This design was run with a modified .lib file in place of the original IHP SG13G2 PDK's. Gate delays, capacitances and power were changed (see the excerpt below), so these are not the results of the original IHP SG13G2. The PDK's .lef, .gds and wire RC files are unchanged.

`src/rtl/seq_pkg.sv`:
```
// -----------------------------------------------------------------------------
// seq_pkg
//   Shared types and constants for the instruction sequencer slice.
//   Contents:
//     seq_state_e  - sequencer FSM states (IDLE, ARM, RUN, MEMWAIT, DONE)
//     pc_t         - program counter type at the default 10-bit PC width
//     MEM_LAT_MAX  - largest supported data-memory stretch (cycles)
//     is_active()  - true for the states in which a program is executing
// -----------------------------------------------------------------------------
package seq_pkg;

    typedef enum logic [2:0] {
        IDLE    = 3'd0,
        ARM     = 3'd1,
        RUN     = 3'd2,
        MEMWAIT = 3'd3,
        DONE    = 3'd4
    } seq_state_e;

    localparam int SEQ_PC_W    = 10;
    localparam int MEM_LAT_MAX = 7;

    typedef logic [SEQ_PC_W-1:0] pc_t;

    // RUN and MEMWAIT are the cycles that the watchdog and cycle counter see.
    function automatic logic is_active(input seq_state_e s);
        return (s == RUN) || (s == MEMWAIT);
    endfunction

endpackage

```
`src/rtl/seq_watchdog.sv`:
```
// -----------------------------------------------------------------------------
// seq_watchdog
//   Free-running saturating up-counter with synchronous clear and enable, plus
//   a compare flag that fires when the count equals CMP_VAL-1. CMP_VAL=0
//   disables the compare. Also serves as the optional program cycle counter.
//   Parameters:
//     W        counter width
//     CMP_VAL  compare value (hit when cnt == CMP_VAL-1), 0 = never hit
//   Ports:
//     clk    in   1  clock, rising edge
//     rst_n  in   1  asynchronous reset, active-low
//     clr    in   1  synchronous clear (wins over en)
//     en     in   1  count enable
//     cnt    out  W  current count, saturates at all-ones
//     hit    out  1  cnt == CMP_VAL-1 (combinational)
// -----------------------------------------------------------------------------
module seq_watchdog #(
    parameter int W       = 32,
    parameter int CMP_VAL = 0
) (
    input  logic         clk,
    input  logic         rst_n,
    input  logic         clr,
    input  logic         en,
    output logic [W-1:0] cnt,
    output logic         hit
);

    localparam logic         CMP_EN = (CMP_VAL != 0);
    localparam logic [W-1:0] CMP_M1 = W'(CMP_VAL - 1);

    always_ff @(posedge clk or negedge rst_n) begin
        if (!rst_n) begin
            cnt <= '0;
        end else if (clr) begin
            cnt <= '0;
        end else if (en && (cnt != '1)) begin
            cnt <= cnt + 1'b1;
        end
    end

    assign hit = CMP_EN && (cnt == CMP_M1);

endmodule

```
`src/rtl/instr_sequencer.sv`:
```
// -----------------------------------------------------------------------------
// instr_sequencer
//   Program sequencer for the 9-bit-instruction core. Owns the PC, runs the
//   Start/Ack launch handshake (launch on the falling edge of Start), issues
//   one instruction per cycle, stretches data-memory ops by MEM_LAT cycles and
//   gates the register-file / data-memory write enables. A watchdog forces the
//   program to stop after TIMEOUT active cycles (TIMEOUT=0 disables it).
//
//   Optional build macro: SEQ_CYCLE_COUNT_EN
//     When defined, adds output CycleCount[31:0]: cleared in ARM, counts
//     RUN/MEMWAIT cycles, frozen in DONE, saturates at all-ones.
//
//   Parameters:
//     PC_W     PC / instruction-ROM address width
//     MEM_LAT  extra wait cycles for a data-memory op (0..7)
//     TIMEOUT  active cycles before forced stop, 0 = no watchdog
//   Ports:
//     Clk           in   1     clock, rising edge
//     Reset_n       in   1     asynchronous reset, active-low
//     Start         in   1     launch request from host
//     IsMem         in   1     current instruction accesses data memory
//     IsLoad        in   1     memory op writes the register file
//     RegWrReq      in   1     non-memory instruction writes the register file
//     MemWrReq      in   1     store instruction
//     BranchTaken   in   1     redirect PC this instruction
//     BranchTarget  in   PC_W  absolute branch target
//     IsHalt        in   1     halt instruction
//     PC            out  PC_W  instruction-ROM address
//     InstrValid    out  1     instruction executes this cycle
//     RegWrEn       out  1     gated register-file write enable
//     MemEn         out  1     data-memory access strobe
//     MemWrEn       out  1     gated data-memory write enable
//     Ack           out  1     program finished (registered)
//     TimedOut      out  1     finish caused by the watchdog (registered)
//     CycleCount    out  32    active cycle count (SEQ_CYCLE_COUNT_EN only)
// -----------------------------------------------------------------------------
module instr_sequencer
    import seq_pkg::*;
#(
    parameter int PC_W    = 10,
    parameter int MEM_LAT = 1,
    parameter int TIMEOUT = 4096
) (
    input  logic            Clk,
    input  logic            Reset_n,
    input  logic            Start,
    input  logic            IsMem,
    input  logic            IsLoad,
    input  logic            RegWrReq,
    input  logic            MemWrReq,
    input  logic            BranchTaken,
    input  logic [PC_W-1:0] BranchTarget,
    input  logic            IsHalt,
    output logic [PC_W-1:0] PC,
    output logic            InstrValid,
    output logic            RegWrEn,
    output logic            MemEn,
    output logic            MemWrEn,
    output logic            Ack,
    output logic            TimedOut
`ifdef SEQ_CYCLE_COUNT_EN
    ,
    output logic [31:0]     CycleCount
`endif
);

    // Out-of-range latencies are clamped to what the 3-bit wait counter holds.
    localparam int          LAT      = (MEM_LAT > MEM_LAT_MAX) ? MEM_LAT_MAX :
                                       (MEM_LAT < 0) ? 0 : MEM_LAT;
    localparam logic [2:0]  LAT_LAST = (LAT > 0) ? 3'(LAT - 1) : 3'd0;

    seq_state_e      state;
    logic [PC_W-1:0] pc_q;
    logic [PC_W-1:0] pc_adv;
    logic [2:0]      mw_cnt;
    logic            ack_q;
    logic            to_q;

    logic            ivalid;
    logic            reg_wr;
    logic            mem_en;
    logic            mem_wr;
    logic            halt_go;
    logic            wd_stop;
    logic            advance;
    logic            enter_wait;
    logic            mem_last;

    logic            active;
    logic            wd_hit;
    logic [31:0]     wd_cnt;

    assign active = is_active(state);

    // One counter serves both the watchdog compare and CycleCount: both are
    // cleared in ARM and count exactly the RUN/MEMWAIT cycles.
    seq_watchdog #(
        .W       (32),
        .CMP_VAL (TIMEOUT)
    ) u_watchdog (
        .clk   (Clk),
        .rst_n (Reset_n),
        .clr   (state == ARM),
        .en    (active),
        .cnt   (wd_cnt),
        .hit   (wd_hit)
    );

`ifdef SEQ_CYCLE_COUNT_EN
    assign CycleCount = wd_cnt;
`else
    logic unused_wd_cnt;
    assign unused_wd_cnt = ^wd_cnt;
`endif

    // PC+1 wraps naturally at 2**PC_W-1.
    assign pc_adv   = BranchTaken ? BranchTarget : (pc_q + 1'b1);
    assign mem_last = (mw_cnt == LAT_LAST);

    // Decode of the current cycle: enables and the FSM's next-step decisions.
    always_comb begin
        ivalid     = 1'b0;
        reg_wr     = 1'b0;
        mem_en     = 1'b0;
        mem_wr     = 1'b0;
        halt_go    = 1'b0;
        wd_stop    = 1'b0;
        advance    = 1'b0;
        enter_wait = 1'b0;
        unique case (state)
            RUN: begin
                ivalid = 1'b1;
                if (IsHalt) begin
                    // Halt overrides every other decoder flag, including the watchdog.
                    halt_go = 1'b1;
                end else begin
                    if (IsMem) begin
                        mem_en = 1'b1;
                        mem_wr = MemWrReq;
                        if (LAT == 0) begin
                            reg_wr  = IsLoad;
                            advance = 1'b1;
                        end else begin
                            // Any branch on this instruction is taken when the op completes.
                            enter_wait = 1'b1;
                        end
                    end else begin
                        reg_wr  = RegWrReq;
                        advance = 1'b1;
                    end
                    if (wd_hit) begin
                        reg_wr     = 1'b0;
                        mem_wr     = 1'b0;
                        advance    = 1'b0;
                        enter_wait = 1'b0;
                        wd_stop    = 1'b1;
                    end
                end
            end
            MEMWAIT: begin
                mem_en = 1'b1;
                if (mem_last) begin
                    reg_wr  = IsLoad;
                    advance = 1'b1;
                end
                if (wd_hit) begin
                    reg_wr  = 1'b0;
                    advance = 1'b0;
                    wd_stop = 1'b1;
                end
            end
            default: ;
        endcase
    end

    assign PC         = pc_q;
    assign InstrValid = ivalid;
    assign RegWrEn    = reg_wr;
    assign MemEn      = mem_en;
    assign MemWrEn    = mem_wr;
    assign Ack        = ack_q;
    assign TimedOut   = to_q;

    always_ff @(posedge Clk or negedge Reset_n) begin
        if (!Reset_n) begin
            state  <= IDLE;
            pc_q   <= '0;
            mw_cnt <= '0;
            ack_q  <= 1'b0;
            to_q   <= 1'b0;
        end else begin
            unique case (state)
                IDLE: begin
                    pc_q <= '0;
                    if (Start) state <= ARM;
                end
                ARM: begin
                    pc_q  <= '0;
                    ack_q <= 1'b0;
                    to_q  <= 1'b0;
                    // Launch happens once the host drops Start.
                    if (!Start) state <= RUN;
                end
                RUN, MEMWAIT: begin
                    // Start is deliberately ignored here; only Reset_n aborts.
                    if (halt_go) begin
                        state <= DONE;
                        ack_q <= 1'b1;
                    end else if (wd_stop) begin
                        state <= DONE;
                        ack_q <= 1'b1;
                        to_q  <= 1'b1;
                    end else begin
                        if (advance) pc_q <= pc_adv;
                        if (enter_wait) begin
                            state  <= MEMWAIT;
                            mw_cnt <= '0;
                        end else if (state == MEMWAIT) begin
                            if (mem_last) state <= RUN;
                            else          mw_cnt <= mw_cnt + 3'd1;
                        end
                    end
                end
                DONE: begin
                    if (Start) begin
                        state <= ARM;
                        ack_q <= 1'b0;
                        to_q  <= 1'b0;
                        pc_q  <= '0;
                    end
                end
                default: state <= IDLE;
            endcase
        end
    end

endmodule

```
`config.mk`:
```
export PLATFORM = ihp-sg13g2
export DESIGN_NAME = instr_sequencer
export DESIGN_NICKNAME = d
export VERILOG_FILES = /design/src/rtl/seq_pkg.sv /design/src/rtl/seq_watchdog.sv /design/src/rtl/instr_sequencer.sv
export SDC_FILE = /design/constraint.sdc
export NUM_CORES = 1
export LEC_CHECK = 0
export BUFFER_PORTS_ARGS = -buffer_cell sg13g2_buf_2
export CELL_PAD_IN_SITES_DETAIL_PLACEMENT = 1
export CELL_PAD_IN_SITES_GLOBAL_PLACEMENT = 1
export CORE_MARGIN = 20
export CORE_UTILIZATION = 47
export DETAILED_ROUTE_END_ITERATION = 6
export LIB_FILES = /design/modified/sg13g2_stdcell_typ_1p20V_25C.lib
export PLACE_DENSITY_LB_ADDON = 0.25
export SLEW_MARGIN = 0
export SYNTH_ARGS = -nofsm -noshare
export SYNTH_HDL_FRONTEND = slang
export SYNTH_HIERARCHICAL = 1
export SYNTH_SLANG_ARGS = --single-unit
```
`constraint.sdc`:
```
create_clock -name Clk -period 2.1 [get_ports Clk]
set_input_delay 0.315 -clock Clk [delete_from_list [all_inputs] [get_ports Clk]]
set_output_delay 0.315 -clock Clk [all_outputs]
set_load 0.01 [all_outputs]
```
`ihp-sg13g2_excerpts/config.mk`:
```
# From ihp-sg13g2/config.mk (excerpt)
# The design's config.mk overrides what is set with ?=.
export DONT_USE_CELLS += \
sg13g2_lgcp_1 \
sg13g2_sighold \
sg13g2_slgcp_1 \
sg13g2_dfrbp_2
export CORE_MARGIN ?= 17.5
export PLACE_DENSITY ?= 0.65
export MIN_ROUTING_LAYER    ?= Metal2
export MAX_ROUTING_LAYER    ?= Metal5
```
`ihp-sg13g2_excerpts/tech.lef`:
```
# From ihp-sg13g2/lef/sg13g2_tech.lef (excerpt)
LAYER Metal1
  TYPE ROUTING ;
  DIRECTION HORIZONTAL ;
  PITCH 0.42 ;
  WIDTH 0.16 ;
END Metal1
LAYER Metal2
  TYPE ROUTING ;
  DIRECTION VERTICAL ;
  PITCH 0.48 ;
  WIDTH 0.20 ;
END Metal2
LAYER Metal3
  TYPE ROUTING ;
  DIRECTION HORIZONTAL ;
  PITCH 0.42 ;
  WIDTH 0.20 ;
END Metal3
LAYER Metal4
  TYPE ROUTING ;
  DIRECTION VERTICAL ;
  PITCH 0.48 ;
  WIDTH 0.20 ;
END Metal4
LAYER Metal5
  TYPE ROUTING ;
  DIRECTION HORIZONTAL ;
  PITCH 0.42 ;
  WIDTH 0.20 ;
END Metal5
# From ihp-sg13g2/lef/sg13g2_stdcell.lef (excerpt)
SITE CoreSite
  CLASS CORE ;
  SIZE 0.48 BY 3.78 ;
END CoreSite
```
`ihp-sg13g2_excerpts/setRC.tcl`:
```
# From ihp-sg13g2/setRC.tcl (excerpt)
# Resistance in kohm and capacitance in pF, per um of wire. Final timing uses extracted values instead.
set_layer_rc -layer Metal2 -resistance 2.53519E-03 -capacitance 1.69121E-04
set_layer_rc -layer Metal3 -resistance 1.54329E-03 -capacitance 1.82832E-04
set_layer_rc -layer Metal4 -resistance 6.31424E-04 -capacitance 1.66454E-04
set_layer_rc -layer Metal5 -resistance 6.84051E-04 -capacitance 8.57431E-05
set_wire_rc -signal -resistance 2.07259E-03 -capacitance 1.73072E-04
set_wire_rc -clock -resistance 2.48603E-03 -capacitance 1.44812E-04
```
`ihp-sg13g2_excerpts/modified/cells.lib`:
```
/* Modified .lib (not the original IHP SG13G2 values) */
/* Excerpt of the modified library that the flow read. Cells: for some kinds of gate, the type with
   the most instances after synthesis of run 1. It also covers part of the worst setup path after
   synthesis of run 1. Delay tables are given for some arcs of that path, cut to the rows and
   columns near its slews and loads. Of an arc's conditions, only those that set its delay on the
   path are kept. Further tables are examples, with their first few index points only. Everything
   else is left out. */
/* /design/modified/sg13g2_stdcell_typ_1p20V_25C.lib (modified) */
library (sg13g2_stdcell_typ_1p20V_25C) {
  delay_model : table_lookup;
  capacitive_load_unit (1,pf);
  leakage_power_unit : "1pW";
  time_unit : "1ns";
  voltage_unit : "1V";
  input_threshold_pct_fall : 50;
  input_threshold_pct_rise : 50;
  nom_voltage : 1.2;
  output_threshold_pct_fall : 50;
  output_threshold_pct_rise : 50;
  slew_lower_threshold_pct_fall : 20;
  slew_lower_threshold_pct_rise : 20;
  slew_upper_threshold_pct_fall : 80;
  slew_upper_threshold_pct_rise : 80;
  power_lut_template (POWER_7x7ds1) {
    variable_1 : input_transition_time;
    variable_2 : total_output_net_capacitance;
  }
  lu_table_template (TIMING_DELAY_7x7ds1) {
    variable_1 : input_net_transition;
    variable_2 : total_output_net_capacitance;
  }
  power_lut_template (passive_POWER_7x1ds1) {
    variable_1 : input_transition_time;
  }
  cell (sg13g2_a21oi_1) {
    area : 9.072;
    cell_leakage_power : 127.069;
    pin (Y) {
      direction : "output";
      function : "!((A1*A2)+B1)";
    }
    pin (A1) {
      direction : "input";
      capacitance : 0.00346601;
    }
    pin (A2) {
      direction : "input";
      capacitance : 0.00350691;
    }
    pin (B1) {
      direction : "input";
      capacitance : 0.00331003;
    }
  }
  cell (sg13g2_a221oi_1) {
    area : 14.5152;
    pin (Y) {
      direction : "output";
      function : "!((A1*A2)+(B1*B2)+C1)";
      timing () {
        related_pin : "B2";
        timing_sense : negative_unate;
        timing_type : combinational;
        when : "(A1 * !A2 * B1 * !C1)";
        cell_rise (TIMING_DELAY_7x7ds1) {
          index_1 ("0.0186, 0.0966, 0.174");
          index_2 ("0.001, 0.0234");
          values ( \
            "0.116996, 0.334521", \
            "0.148531, 0.367973", \
            "0.171663, 0.397132" \
          );
        }
      }
    }
    pin (A1) {
      direction : "input";
      capacitance : 0.00341153;
    }
    pin (A2) {
      direction : "input";
      capacitance : 0.00345284;
    }
    pin (B1) {
      direction : "input";
      capacitance : 0.00336321;
    }
    pin (B2) {
      direction : "input";
      capacitance : 0.00347368;
    }
    pin (C1) {
      direction : "input";
      capacitance : 0.00328429;
    }
  }
  cell (sg13g2_and2_1) {
    area : 9.072;
    cell_leakage_power : 161.004;
    pin (X) {
      direction : "output";
      function : "(A*B)";
    }
    pin (A) {
      direction : "input";
      capacitance : 0.00241543;
    }
    pin (B) {
      direction : "input";
      capacitance : 0.00240931;
    }
  }
  cell (sg13g2_and4_1) {
    area : 14.5152;
    pin (X) {
      direction : "output";
      function : "(A*B*C*D)";
      timing () {
        related_pin : "B";
        timing_sense : positive_unate;
        timing_type : combinational;
        cell_rise (TIMING_DELAY_7x7ds1) {
          index_1 ("0.0186, 0.0966, 0.174");
          index_2 ("0.001, 0.0234");
          values ( \
            "0.105894, 0.174962", \
            "0.130348, 0.199652", \
            "0.149865, 0.220382" \
          );
        }
      }
    }
    pin (A) {
      direction : "input";
      capacitance : 0.00225128;
    }
    pin (B) {
      direction : "input";
      capacitance : 0.002371;
    }
    pin (C) {
      direction : "input";
      capacitance : 0.00236663;
    }
    pin (D) {
      direction : "input";
      capacitance : 0.00237419;
    }
  }
  cell (sg13g2_buf_1) {
    area : 7.2576;
    cell_leakage_power : 197.467;
    pin (X) {
      direction : "output";
      function : "A";
    }
    pin (A) {
      direction : "input";
      capacitance : 0.00278397;
    }
  }
  cell (sg13g2_buf_4) {
    area : 14.5152;
    pin (X) {
      direction : "output";
      function : "A";
      timing () {
        related_pin : "A";
        timing_sense : positive_unate;
        timing_type : combinational;
        cell_rise (TIMING_DELAY_7x7ds1) {
          index_1 ("0.0186, 0.0966");
          index_2 ("0.001, 0.0936");
          values ( \
            "0.0644851, 0.13329", \
            "0.102431, 0.172312" \
          );
        }
      }
    }
    pin (A) {
      direction : "input";
      capacitance : 0.00455364;
    }
  }
  cell (sg13g2_dfrbpq_1) {
    area : 48.9888;
    cell_leakage_power : 638.145;
    pin (Q) {
      direction : "output";
      function : "IQ";
      timing () {
        related_pin : "CLK";
        timing_sense : non_unate;
        timing_type : rising_edge;
        cell_rise (TIMING_DELAY_7x7ds1) {
          index_1 ("0.0186, 0.0966");
          index_2 ("0.001, 0.0234, 0.039");
          values ( \
            "0.137555, 0.194969, 0.233087", \
            "0.170617, 0.228538, 0.266758" \
          );
        }
      }
    }
    pin (CLK) {
      direction : "input";
      capacitance : 0.00337901;
      internal_power () {
        rise_power (passive_POWER_7x1ds1) {
          index_1 ("0.0186, 0.0966");
          values ( \
            "0.00629668, 0.00607648" \
          );
        }
      }
    }
    pin (D) {
      direction : "input";
      capacitance : 0.00173194;
    }
    pin (RESET_B) {
      direction : "input";
      capacitance : 0.00620573;
    }
    ff (IQ,IQN) {
      clear : "RESET_B'";
      clocked_on : "CLK";
      next_state : "D";
    }
  }
  cell (sg13g2_inv_1) {
    area : 5.4432;
    cell_leakage_power : 74.3438;
    pin (Y) {
      direction : "output";
      function : "!(A)";
      timing () {
        related_pin : "A";
        timing_sense : negative_unate;
        timing_type : combinational;
        cell_rise (TIMING_DELAY_7x7ds1) {
          index_1 ("0.0186, 0.0966");
          index_2 ("0.001, 0.0234, 0.039");
          values ( \
            "0.0152179, 0.0628237, 0.0948214", \
            "0.0294767, 0.0942605, 0.127533" \
          );
        }
      }
    }
    pin (A) {
      direction : "input";
      capacitance : 0.0025807;
    }
  }
  cell (sg13g2_mux2_1) {
    area : 18.144;
    cell_leakage_power : 310.387;
    pin (X) {
      direction : "output";
      function : "(!S*A0)+(S*A1)";
      timing () {
        related_pin : "A0";
        timing_sense : positive_unate;
        timing_type : combinational;
        cell_rise (TIMING_DELAY_7x7ds1) {
          index_1 ("0.0186, 0.0966, 0.174");
          index_2 ("0.001, 0.0234");
          values ( \
            "0.106535, 0.201764", \
            "0.154424, 0.250102", \
            "0.187012, 0.283894" \
          );
        }
      }
    }
    pin (A0) {
      direction : "input";
      capacitance : 0.0030308;
    }
    pin (A1) {
      direction : "input";
      capacitance : 0.00314422;
    }
    pin (S) {
      direction : "input";
      capacitance : 0.00550484;
    }
  }
  cell (sg13g2_nand2_1) {
    area : 7.2576;
    cell_leakage_power : 138.118;
    pin (Y) {
      direction : "output";
      function : "!(A*B)";
    }
    pin (A) {
      direction : "input";
      capacitance : 0.00265506;
    }
    pin (B) {
      direction : "input";
      capacitance : 0.00273987;
    }
  }
  cell (sg13g2_nand4_1) {
    area : 10.8864;
    pin (Y) {
      direction : "output";
      function : "!(A*B*C*D)";
      timing () {
        related_pin : "D";
        timing_sense : negative_unate;
        timing_type : combinational;
        cell_fall (TIMING_DELAY_7x7ds1) {
          index_1 ("0.0186, 0.0966, 0.174");
          index_2 ("0.001, 0.0234");
          values ( \
            "0.0630468, 0.198276", \
            "0.0826834, 0.220389", \
            "0.09614, 0.238211" \
          );
        }
      }
    }
    pin (A) {
      direction : "input";
      capacitance : 0.00264135;
    }
    pin (B) {
      direction : "input";
      capacitance : 0.00276951;
    }
    pin (C) {
      direction : "input";
      capacitance : 0.00278674;
    }
    pin (D) {
      direction : "input";
      capacitance : 0.00275939;
    }
  }
  cell (sg13g2_nor2_1) {
    area : 7.2576;
    cell_leakage_power : 99.5082;
    pin (Y) {
      direction : "output";
      function : "!(A+B)";
      internal_power () {
        related_pin : "B";
        rise_power (POWER_7x7ds1) {
          index_1 ("0.0186, 0.0966, 0.174");
          index_2 ("0.001, 0.0234");
          values ( \
            "0.00120234, 0.00142722", \
            "0.00115744, 0.00129088", \
            "0.00124038, 0.00127898" \
          );
        }
      }
    }
    pin (A) {
      direction : "input";
      capacitance : 0.00380085;
    }
    pin (B) {
      direction : "input";
      capacitance : 0.00364882;
    }
  }
  cell (sg13g2_nor3_1) {
    area : 9.072;
    pin (Y) {
      direction : "output";
      function : "!(A+B+C)";
      timing () {
        related_pin : "A";
        timing_sense : negative_unate;
        timing_type : combinational;
        cell_rise (TIMING_DELAY_7x7ds1) {
          index_1 ("0.0966, 0.174");
          index_2 ("0.0234, 0.039");
          values ( \
            "0.233298, 0.338763", \
            "0.250006, 0.355636" \
          );
        }
      }
    }
    pin (A) {
      direction : "input";
      capacitance : 0.00376372;
    }
    pin (B) {
      direction : "input";
      capacitance : 0.00377783;
    }
    pin (C) {
      direction : "input";
      capacitance : 0.00362345;
    }
  }
  cell (sg13g2_o21ai_1) {
    area : 9.072;
    cell_leakage_power : 141.837;
    pin (Y) {
      direction : "output";
      function : "!((A1+A2)*B1)";
      timing () {
        related_pin : "B1";
        timing_sense : negative_unate;
        timing_type : combinational;
        when : "(!A1 * A2)";
        cell_rise (TIMING_DELAY_7x7ds1) {
          index_1 ("0.0186, 0.0966, 0.174");
          index_2 ("0.001, 0.0234");
          values ( \
            "0.0317157, 0.125674", \
            "0.0604903, 0.17818", \
            "0.0756399, 0.221974" \
          );
        }
      }
      internal_power () {
        related_pin : "B1";
        rise_power (POWER_7x7ds1) {
          index_1 ("0.0186, 0.0966");
          index_2 ("0.001, 0.0234, 0.039");
          values ( \
            "0.00107021, 0.00139475, 0.00138993", \
            "0.000973288, 0.00124559, 0.00127022" \
          );
        }
      }
    }
    pin (A1) {
      direction : "input";
      capacitance : 0.00337155;
    }
    pin (A2) {
      direction : "input";
      capacitance : 0.0033406;
    }
    pin (B1) {
      direction : "input";
      capacitance : 0.00320963;
    }
  }
  cell (sg13g2_or3_1) {
    area : 12.7008;
    cell_leakage_power : 280.423;
    pin (X) {
      direction : "output";
      function : "(A+B+C)";
      timing () {
        related_pin : "C";
        timing_sense : positive_unate;
        timing_type : combinational;
        cell_rise (TIMING_DELAY_7x7ds1) {
          index_1 ("0.0966, 0.174, 0.3294");
          index_2 ("0.001, 0.0234, 0.039");
          values ( \
            "0.103765, 0.178828, 0.227482", \
            "0.12927, 0.20566, 0.254576", \
            "0.165179, 0.245492, 0.293718" \
          );
        }
      }
    }
    pin (A) {
      direction : "input";
      capacitance : 0.00256829;
    }
    pin (B) {
      direction : "input";
      capacitance : 0.00250235;
    }
    pin (C) {
      direction : "input";
      capacitance : 0.00237905;
    }
  }
  cell (sg13g2_xor2_1) {
    area : 14.5152;
    cell_leakage_power : 312.341;
    pin (X) {
      direction : "output";
      function : "(A^B)";
      timing () {
        related_pin : "A";
        timing_sense : non_unate;
        timing_type : combinational;
        cell_rise (TIMING_DELAY_7x7ds1) {
          index_1 ("0.0186, 0.0966, 0.174");
          index_2 ("0.001, 0.0234, 0.039");
          values ( \
            "0.0645988, 0.209734, 0.309136", \
            "0.0960736, 0.246144, 0.34587", \
            "0.115335, 0.276793, 0.377354" \
          );
        }
      }
    }
    pin (A) {
      direction : "input";
      capacitance : 0.00603253;
    }
    pin (B) {
      direction : "input";
      capacitance : 0.00539239;
    }
  }
}
```
The following results are with the modified .lib, not the original.
The excerpt's cells in the synthesized netlist of run 1
{ "synth_cell_usage": {"columns": ["cell", "n", "area_um2"], "rows": [
  ["dfrbpq_1", 50, 2449.4],
  ["nor2_1", 40, 290.3],
  ["o21ai_1", 36, 326.6],
  ["a21oi_1", 25, 226.8],
  ["nand2_1", 19, 137.9],
  ["nand4_1", 17, 185.1],
  ["and2_1", 13, 117.9],
  ["nor3_1", 13, 117.9],
  ["and4_1", 11, 159.7],
  ["or3_1", 11, 139.7],
  ["mux2_1", 10, 181.4],
  ["buf_1", 10, 72.6],
  ["inv_1", 9, 49.0],
  ["xor2_1", 5, 72.6],
  ["buf_4", 3, 43.5],
  ["a221oi_1", 2, 29.0],
  ["types not in the excerpt (19)", 78, 854.3],
  ["all cells", 352, 5453.8]
]} }

Worst setup path after synthesis of run 1, arc by arc
OpenSTA, ideal clock, no wires.
{ "synth_path_start": {"path_type": "flip-flop to flip-flop", "launch_clk_at_ns": 0.0000} }
{ "synth_path_arcs": {"columns": ["cell", "arc", "edge_in_out", "in_slew_ns", "fanout", "load_pF", "cell_delay_ns", "t_out_ns"], "rows": [
  ["dfrbpq_1", "CLK -> Q", "rise -> rise", 0.0000, 5, 0.0140, 0.1629, 0.1629],
  ["and4_1", "B -> X", "rise -> rise", 0.0590, 1, 0.0033, 0.1256, 0.2885],
  ["buf_2", "A -> X", "rise -> rise", 0.0335, 6, 0.0166, 0.0793, 0.3678],
  ["nand4_1", "D -> Y", "rise -> fall", 0.0416, 3, 0.0114, 0.1321, 0.4999],
  ["nor3_1", "A -> Y", "fall -> rise", 0.1229, 8, 0.0328, 0.3023, 0.8022],
  ["nor2b_1", "A -> Y", "rise -> fall", 0.3363, 2, 0.0060, 0.0771, 0.8793],
  ["a221oi_1", "B2 -> Y", "fall -> rise", 0.0599, 2, 0.0049, 0.1721, 1.0514],
  ["or3_1", "C -> X", "rise -> rise", 0.1443, 2, 0.0068, 0.1393, 1.1907],
  ["buf_4", "A -> X", "rise -> rise", 0.0474, 10, 0.0346, 0.1036, 1.2943],
  ["o21ai_1", "A1 -> Y", "rise -> fall", 0.0472, 1, 0.0031, 0.0792, 1.3735],
  ["o21ai_1", "B1 -> Y", "fall -> rise", 0.0564, 1, 0.0017, 0.0490, 1.4226]
]} }
{ "synth_path_end": {"t_arrival_ns": 1.4226, "required_time_ns": 1.9825, "path_slack_ns": 0.5599} }

The following results are with the modified .lib, not the original.
==> impl_metrics.yaml, run 1 <==
clocking:
  clkLatencyLatePin_ns: 0.23
  cts_tree: "built"
  clk_pin_slew_worst_paths_ns: 0.05
  clock_path_buffers: 2
  htree_levels: 3
  cts_sinks: 50
  post_cts_resized: 0
  ctsHoldBuffers: 0
  post-cts-setup-buffers: 0
  cts_buffers: 9
  root_buffer: "buf_4"
yosys:
  ys_ff_latch: 50
  syn_inst: 352
  yosysSeqAreaShare_pct: 44.9
  ys_top_cells_by_area: "dfrbpq_1 45%, o21ai_1 6.0%, nor2_1 5.3%, a21oi_1 4.2%, nand4_1 3.4%"
  synthFlopType: "dfrbpq_1"
  syn_area_mm2: 0.00545
  yosysUniqueCellTypes: 35
  yosysTopAreaCellShare_pct: 44.9
  avgSynthCellArea_um2: 15.5
  synth_nets: 371
  synth.largest_area_cell: "dfrbpq_1"
  ys_warn_count: 4
floorplanning:
  io_pins: 35
  dieArea_mm2: 0.0218
  core_mm2: 0.0110
  num_tap_cells: 0
  start_util_pct: 49.7
  rows: 27
  chipHeight_um: 148
  chipWidth_um: 148
detailed_routing:
  top_layer: "Metal4"
  dr_wl_metal4_um: 97
  avgRoutedWirePerCell_um: 26.0
  first_pass_iters: 4
  route.detailed.drc: 0
  wl_metal3_um: 4310
  viasPerCell: 6.61
  drt-total-wl_um: 10700
  wl_metal2_um: 6260
  vias: 2709
  drt_iter0_drc: 157
  drt.antenna.violating_nets: 0
job:
  drv_cap: 0
timing:
  drv_fanout: 0
  setup_viol_count_final: 0
  hold_viol: 0
  fin_tns_setup_ns: 0
  drv_slew: 0
  fin_crit_ns: 1.72
  finalCritPeriodShare_pct: 81.8
  worst_pin_slew_ns: 0.372
  rsz0062_at_grt: "false"
  relSlewSlack_pct: 85.2
  skew_ns: 0.00632
  fmax_mhz: 582
final_layout:
  area_growth_pct: 9.51
  antenna_cells: 0
  final_nets: 425
  num-fill-cells: 769
  regArea_mm2: 0.00245
  drive_above_1_share_pct: 14.6
  multi_input_area_mm2: 0.00277
  fin_area_mm2: 0.00597
outcome:
  status: "complete, no violations"
worst_setup_path:
  start_kind: "register"
  cp.arrival_ns: 1.40
  endpoint_kind: "primary output"
  rrSetupSlack_ns: 0.41
  crit_fanout: 6
  critPathKind: "register to primary output"
  critical_path_required_ns: 1.78
grt:
  grt_overflow: 0
  grt_pass1_wl_um: 17400
  grt_max_degree: 9
  first_global_vias: 2819
  antenna_found_initial: 0
  gr-usage-all-layers_pct: 6.82
place:
  io_buffers: 34
  placed_cell_area_mm2: 0.00579
  gp_congestion: 0.488
  dp_hpwl_um: 8090
power_and_ir_drop:
  leakage_nw: 413
  irDropWorstVdd_mv: 4.68
  powerDensity_mw_per_mm2: 297
  total_power_w: 0.00177
worst_hold_path:
  hp-class: "primary input to async pin"
## registers in the layout (all words and copies together) (netlist names)
name,count
mw_cnt,3
u_watchdog/cnt,32
Ack,1
PC,10
state,3
TimedOut,1
## synthesized netlist by cell type (5+ instances only)
cell	n
and2_1	13
a21oi_1	25
nor2b_1	13
xor2_1	5
or3_1	11
nand3_1	13
nand2_1	19
nand4_1	17
inv_1	9
nor2_1	40
nor4_1	10
a22oi_1	8
buf_1	10
o21ai_1	36
mux2_1	10
and4_1	11
nand2b_1	6
dfrbpq_1	50
nor3_1	13
and3_1	5
## power breakdown
group	switching, W	internal [W]	total, W
combinational	0.000339	0.000129	0.000468
sequential	0.0000847	0.000816	0.000901
clock	0.000259	0.000147	0.000407
## metal layers
layer   up-vias  GRT usage (%)
Metal3       28           9.67
Metal1     1426              -
Metal5        -              0
Metal2     1255           18.8
Metal4        0              0
## cells in the final DEF (no fill, tap or decap), drive strengths merged, types with 4 or more instances in the layout
cell type,count
buf,76
dfrbpq,50
nor2,40
o21ai,36
a21oi,26
nand2,19
nand4,17
nor3,15
and2,13
nand3,13
nor2b,13
or3,11
and4,11
nor4,11
mux2,10
inv,10
a22oi,8
nand2b,7
and3,7
xor2,5
xnor2,4
## worst max-delay path, stage by stage, from the launching register on
cell      delay [ns]
dfrbpq_1        0.20
and4_1          0.19
nand4_1         0.18
nor3_1          0.20
buf_1           0.18
nor4_2          0.08
and2_1          0.08
buf_2           0.07
## path summary, 6_finish.rpt
kind / endpoint / startpoint / cells past startpoint
worst min-delay path: u_watchdog/cnt[0] / Reset_n / 1
min in group Clk: Ack / Ack / 2
worst max register to register: PC[2] / u_watchdog/cnt[1] / 9
max in group asynchronous: PC[5] / Reset_n / 4
worst max-delay path: MemWrEn / u_watchdog/cnt[1] / 7
worst min register to register: Ack / Ack / 2
## metrics by stage
| step | worst slack, ns | cells | utilization (%) | hold WS [ns] |
|---|---|---|---|---|
| after global routing | 0.222 | 410 | 54.4 | 0.266 |
| final | 0.383 | 410 | 54.4 | 0.279 |
| after CTS | 0.340 | 410 | 54.4 | 0.275 |
| after floorplan | 0.560 | 352 | - | 0.250 |
| after detailed placement | 0.405 | 395 | 52.7 | 0.271 |
| after global placement | 0.533 | 395 | 52.7 | 0.262 |
## logic make-up (layout without fill, tap and decap cells)
family | after synthesis | in the layout | share of synthesized area [%]
mux | 10 | 10 | 3.33
compound gates | 74 | 74 | 13.0
buf+inv | 28 | 86 | 4.26
flops | 50 | 50 | 44.9
xor+xnor | 9 | 9 | 2.40
simple gates | 181 | 181 | 32.1
## final cells by class
type / count / area share [%]
Inverter: 10 / 0.942
Multi-Input combinational cell: 274 / 46.4
Timing Repair Buffer: 61 / 8.54
Sequential cell: 50 / 41.0
Clock buffer: 15 / 3.10
No activity file was read; power rests on OpenSTA's default activity.
==> run 2, diff against run 1 <==
==> constraint.sdc (replaced) <==
create_clock -name Clk -period 1.6 [get_ports Clk]
set_input_delay 0.24 -clock Clk [delete_from_list [all_inputs] [get_ports Clk]]
set_output_delay 0.24 -clock Clk [all_outputs]
set_load 0.01 [all_outputs]
The following results are with the modified .lib, not the original.
==> run 2 against run 1 <==
Compared with the run above: utilization is 0.78 points higher; worst setup slack worse by 0.28 ns; clock skew is 0.0023 ns lower; hold slack worse by 0.061 ns; sequential power is 32% higher; largest cell class unchanged; total power is 31% higher; largest power group unchanged; combinational power is 34% higher; cell count is 0.73% higher.
==> impl_metrics.yaml, run 2 (same netlist as run 1, synthesis figures left out) <==
outcome:
  status: "complete, no violations"
worst_setup_path:
  critPathKind: "register to register"
  worstSetupEndpoint: "PC[4]"
  cp.arrival_ns: 1.61
  critical_path_required_ns: 1.71
  startpoint: "u_watchdog/cnt[2]"
  crit_fanout: 8
  timing.rr.start: "u_watchdog/cnt[2]"
  rrSetupSlack_ns: 0.1
  rr_worst_depth: 9
  rr_endpoint: "PC[4]"
  start_kind: "register"
  endpoint_kind: "register"
final_layout:
  drive_above_1_share_pct: 18.4
  antenna_cells: 0
  largest_reg_flops: 32
  mostFrequentLayoutCell: "buf_2"
  num-fill-cells: 766
  fin_area_mm2: 0.00606
  final_cell_count_no_fill: 413
  area_growth_pct: 11.1
  final_nets: 428
  final_cell_mix: "46 x buf_2, 43 x dfrbpq_1, 40 x nor2_1"
  finish.utilization_pct: 55.2
  top_register: "u_watchdog/cnt"
timing:
  fin_crit_ns: 1.50
  timing.hold.ws_ns: 0.217
  setup_viol_count_final: 0
  finalCritPeriodShare_pct: 93.8
  drv_slew: 0
  fmax_mhz: 666
  fin_ws_ns: 0.0994
  skew_ns: 0.00403
  worst_pin_slew_ns: 0.370
  drv_fanout: 0
  relSlewSlack_pct: 85.2
  hold_viol: 0
grt:
  grt_util_metal2_pct: 18.5
  gr-usage-all-layers_pct: 6.82
  use_metal4_pct: 0
  antenna_found_initial: 0
  grt_most_used_layer: "Metal2"
  gr-usage-metal3_pct: 9.88
  grt_max_degree: 9
  grt_overflow: 0
  grt_pass1_wl_um: 17400
  first_global_vias: 2853
worst_hold_path:
  hp-class: "primary input to register"
floorplanning:
  dieArea_mm2: 0.0218
  chipWidth_um: 148
  start_util_pct: 49.7
  core_mm2: 0.0110
  rows: 27
  chipHeight_um: 148
  io_pins: 35
  num_tap_cells: 0
detailed_routing:
  viasPerCell: 6.52
  vias: 2694
  drt-total-wl_um: 10500
  route.detailed.drc: 0
  first_pass_iters: 4
  drt_iter0_drc: 156
  avgRoutedWirePerCell_um: 25.5
  drt.antenna.violating_nets: 0
clocking:
  clock_path_buffers: 2
  cts_sinks: 50
  htree_levels: 3
  cts_tree: "built"
  clk_pin_slew_worst_paths_ns: 0.05
  root_buffer: "buf_4"
  clkLatencyLatePin_ns: 0.22
  cts_buffers: 9
place:
  pre_cts_ws_ns: -0.00947
  io_buffers: 34
  dp_hpwl_um: 8020
  placed_cell_area_mm2: 0.00579
  placedCellCount: 395
  gp_congestion: 0.486
job:
  drv_cap: 0
power_and_ir_drop:
  powerDensity_mw_per_mm2: 385
  leakage_nw: 410
  irDropWorstVdd_mv: 3.14
==> run 2: cell types whose count changed in the layout (fill, tap and decap cells not counted), sizes merged <==
cell,delta
buf,+3
==> run 2: worst max-delay path, stage by stage (launching register included) <==
cell and delay (ns):
dfrbpq_2 0.18, and4_2 0.19, nand4_1 0.13, nor3_2 0.14
nor2_1 0.07, a221oi_1 0.20, or3_1 0.20, buf_4 0.13
o21ai_1 0.09, o21ai_1 0.06
==> run 2: what timing repair did <==
action                                 CTS  global route
endpoints found under the hold margin    0             0
hold buffers                             0             0
resized for setup                        1            13
setup buffers                            0             3
pin swaps                                0             5
setup endpoints to repair                9            18
==> run 2: how the worst min path moves through the flow <==
| stage | startpoint | end | slack [ns] | cells after the start |
|---|---|---|---|---|
| 2_1_floorplan | state[2] | state[1] | 0.25 | 1 |
| 3_3_place_gp | Ack | Ack | 0.27 | 2 |
| 3_5_place_dp | Ack | Ack | 0.26 | 2 |
| 4_1_cts | Start | state[1] | 0.21 | 4 |
| 5_1_grt | Reset_n | u_watchdog/cnt[2] | 0.21 | 1 |
| 6_report | Start | state[1] | 0.22 | 4 |
==> run 2: layout make-up <==
| class | instances | area [µm²] | share of cell area [%] |
|---|---|---|---|
| Sequential cell | 50 | 2460 | 40.6 |
| Inverter | 10 | 56.2 | 0.928 |
| Multi-Input combinational cell | 274 | 2810 | 46.4 |
| Clock buffer | 15 | 185 | 3.05 |
| Timing Repair Buffer | 64 | 544 | 8.98 |
==> run 2: power by group <==
part,switching (W),internal (W),total (W)
clock network,0.000322,0.000193,0.000516
logic,0.000444,0.000183,0.000627
registers,0.000114,0.00107,0.00119
==> run 2: through the flow <==
step	power [W]	setup TNS, ns
global placement	0.00179	0
finish	0.00233	0
detailed placement	0.00182	-0.0212
floorplan	0.00158	0
global route	0.00249	-0.00387
CTS	0.00235	0
==> run 2: routing by layer <==
| layer | vias up | wire [µm] |
|---|---|---|
| Metal2 | 1242 | 6140 |
| Metal5 | - | 0 |
| Metal4 | 0 | 136 |
| Metal3 | 26 | 4270 |
| Metal1 | 1426 | - |
==> run 3, diff against run 2 <==
--- a/config.mk
+++ b/config.mk
@@ -13,6 +13,7 @@
 export DETAILED_ROUTE_END_ITERATION = 6
 export LIB_FILES = /design/modified/sg13g2_stdcell_typ_1p20V_25C.lib
 export PLACE_DENSITY_LB_ADDON = 0.25
+export REMOVE_ABC_BUFFERS = 1
 export SLEW_MARGIN = 0
 export SYNTH_ARGS = -nofsm -noshare
 export SYNTH_HDL_FRONTEND = slang
The following results are with the modified .lib, not the original.
==> run 3 against run 2 <==
Compared with the run above: via count up 3.4%; hold slack worse by 0.0053 ns; sequential power about the same; global-route usage up 0.12 points; sequential share of layout area about the same; non-clock buffer count up 2; design area about the same; worst setup slack worse by 0.020 ns; die area unchanged; clock skew up 0.0026 ns; total power up 0.90%; first-iteration DRC count down 17%; critical path type unchanged.
==> impl_metrics.yaml, run 3 (same netlist as run 1, synthesis figures left out) <==
worst_hold_path:
  hp-start: "Start"
  holdPathStages: 4
  hp-class: "primary input to register"
  hold_end: "state[1]"
grt:
  grt_pass1_wl_um: 17600
  first_global_vias: 2879
  grt_overflow: 0
  antenna_found_initial: 0
  gr-usage-all-layers_pct: 6.94
  grt_max_degree: 9
timing:
  fin_crit_ns: 1.52
  finalCritPeriodShare_pct: 95.0
  drv_slew: 0
  skew_ns: 0.00658
  relSlewSlack_pct: 84.4
  worst_pin_slew_ns: 0.392
  fmax_mhz: 658
  hold_viol: 0
  drv_fanout: 0
  setup_viol_count_final: 0
  fin_tns_setup_ns: 0
final_layout:
  mostFrequentLayoutCell: "dfrbpq_1"
  largest_reg_flops: 32
  top_register: "u_watchdog/cnt"
  antenna_cells: 0
  drive_above_1_share_pct: 16.6
  area_growth_pct: 11.0
  final_cell_count_no_fill: 415
  final_cell_mix: "45 x dfrbpq_1, 43 x buf_2, 40 x nor2_1"
  final_nets: 430
worst_setup_path:
  critical_path_required_ns: 1.70
  rr_endpoint: "PC[6]"
  cp_slowest_cell: "or3_1"
  critPathKind: "register to register"
  crit_fanout: 8
  start_kind: "register"
  slowest_delay_ns: 0.22
  crit_top_cell: "o21ai_1"
  cp.arrival_ns: 1.62
  timing.rr.start: "u_watchdog/cnt[2]"
  crit_path_cell_trace: "and4_2 > nand4_1 > nor3_2 > nor2_1 > a221oi_1 > or3_1 > buf_8 > o21ai_1 > o21ai_1"
  endpoint_kind: "register"
  rrSetupSlack_ns: 0.08
  rr_worst_depth: 9
clocking:
  cts_tree: "built"
  cts_buffers: 9
  clock_path_buffers: 2
  htree_levels: 3
  clkLatencyLatePin_ns: 0.22
  root_buffer: "buf_4"
  clk_pin_slew_worst_paths_ns: 0.05
  cts_sinks: 50
place:
  placedCellCount: 399
  gp_congestion: 0.503
  dp_hpwl_um: 8350
  io_buffers: 34
power_and_ir_drop:
  irDropWorstVdd_mv: 3.88
  leakage_nw: 413
  powerDensity_mw_per_mm2: 389
detailed_routing:
  route.detailed.drc: 0
  first_pass_iters: 4
  wl_metal3_um: 4560
  dr_wl_metal4_um: 279
  drt-total-wl_um: 10900
  drt.antenna.violating_nets: 0
  vias: 2786
  avgRoutedWirePerCell_um: 26.3
  viasPerCell: 6.71
  wl_metal2_um: 6070
  drt_iter0_drc: 129
floorplanning:
  dieArea_mm2: 0.0218
  chipHeight_um: 148
  start_util_pct: 49.7
  core_mm2: 0.0110
  io_pins: 35
  rows: 27
  num_tap_cells: 0
  chipWidth_um: 148
outcome:
  status: "complete, no violations"
job:
  drv_cap: 0
run 3: cell count changes in the layout (fill, tap and decap cells not counted), sizes merged:
cell | before | now
buf | 79 | 81
run 3: where the power goes:
| part | internal, W | switching [W] | total [W] |
|---|---|---|---|
| logic | 0.000189 | 0.000454 | 0.000643 |
| registers | 0.00107 | 0.000116 | 0.00119 |
| clock network | 0.000193 | 0.000328 | 0.000522 |
| total | 0.00145 | 0.000898 | 0.00235 |
run 3: per-stage QoR:
| step | utilization [%] | hold WS, ns | instance area, µm² | power [W] | setup WS (ns) |
|---|---|---|---|---|---|
| after CTS | 54.8 | 0.200 | 6010 | 0.00235 | 0.0210 |
| after global routing | 55.2 | 0.196 | 6050 | 0.00250 | -0.00477 |
| after global placement | 53.0 | 0.277 | 5820 | 0.00180 | 0.144 |
| after detailed placement | 53.0 | 0.275 | 5820 | 0.00183 | 0.00503 |
| after floorplan | - | 0.250 | 5280 | 0.00152 | 0.0456 |
| final | 55.2 | 0.212 | 6050 | 0.00235 | 0.0798 |
run 3: worst max-delay path by stage:
stage / from / endpoint / slack, ns
after floorplan: u_watchdog/cnt[1] / PC[1] / 0.05
after CTS: u_watchdog/cnt[0] / PC[6] / 0.02
final: u_watchdog/cnt[2] / PC[6] / 0.08
after detailed placement: u_watchdog/cnt[2] / PC[6] / 0.005
after global placement: u_watchdog/cnt[1] / PC[6] / 0.14
after global routing: u_watchdog/cnt[1] / PC[6] / -0.005
run 3: critical path: cells and delay by family, from the launching register on:
kind | cells | cell delay, ns
buffers and inverters | 1 | 0.11
AOI/OAI and AO/OA | 3 | 0.38
and+or+nand+nor | 5 | 0.72
DFF | 1 | 0.19
run 3: per-layer routing:
metal	GRT usage (%)	part of all wire, %
Metal4	0	2.6
Metal2	18.4	56
Metal5	0	0.0092
Metal3	10.3	42
run 3: final cells by class:
cell class	instances	area [µm²]
Clock buffer	15	185
Fill cell	755	4920
Inverter	10	56.2
Multi-Input combinational cell	274	2790
Sequential cell	50	2460
Timing Repair Buffer	66	562
run 3: what timing repair did:
item,CTS,global route
gates cloned,0,0
setup endpoints to repair,2,9
setup buffers,0,1
resized for setup,1,9
pin swaps,0,5
hold buffers,0,0
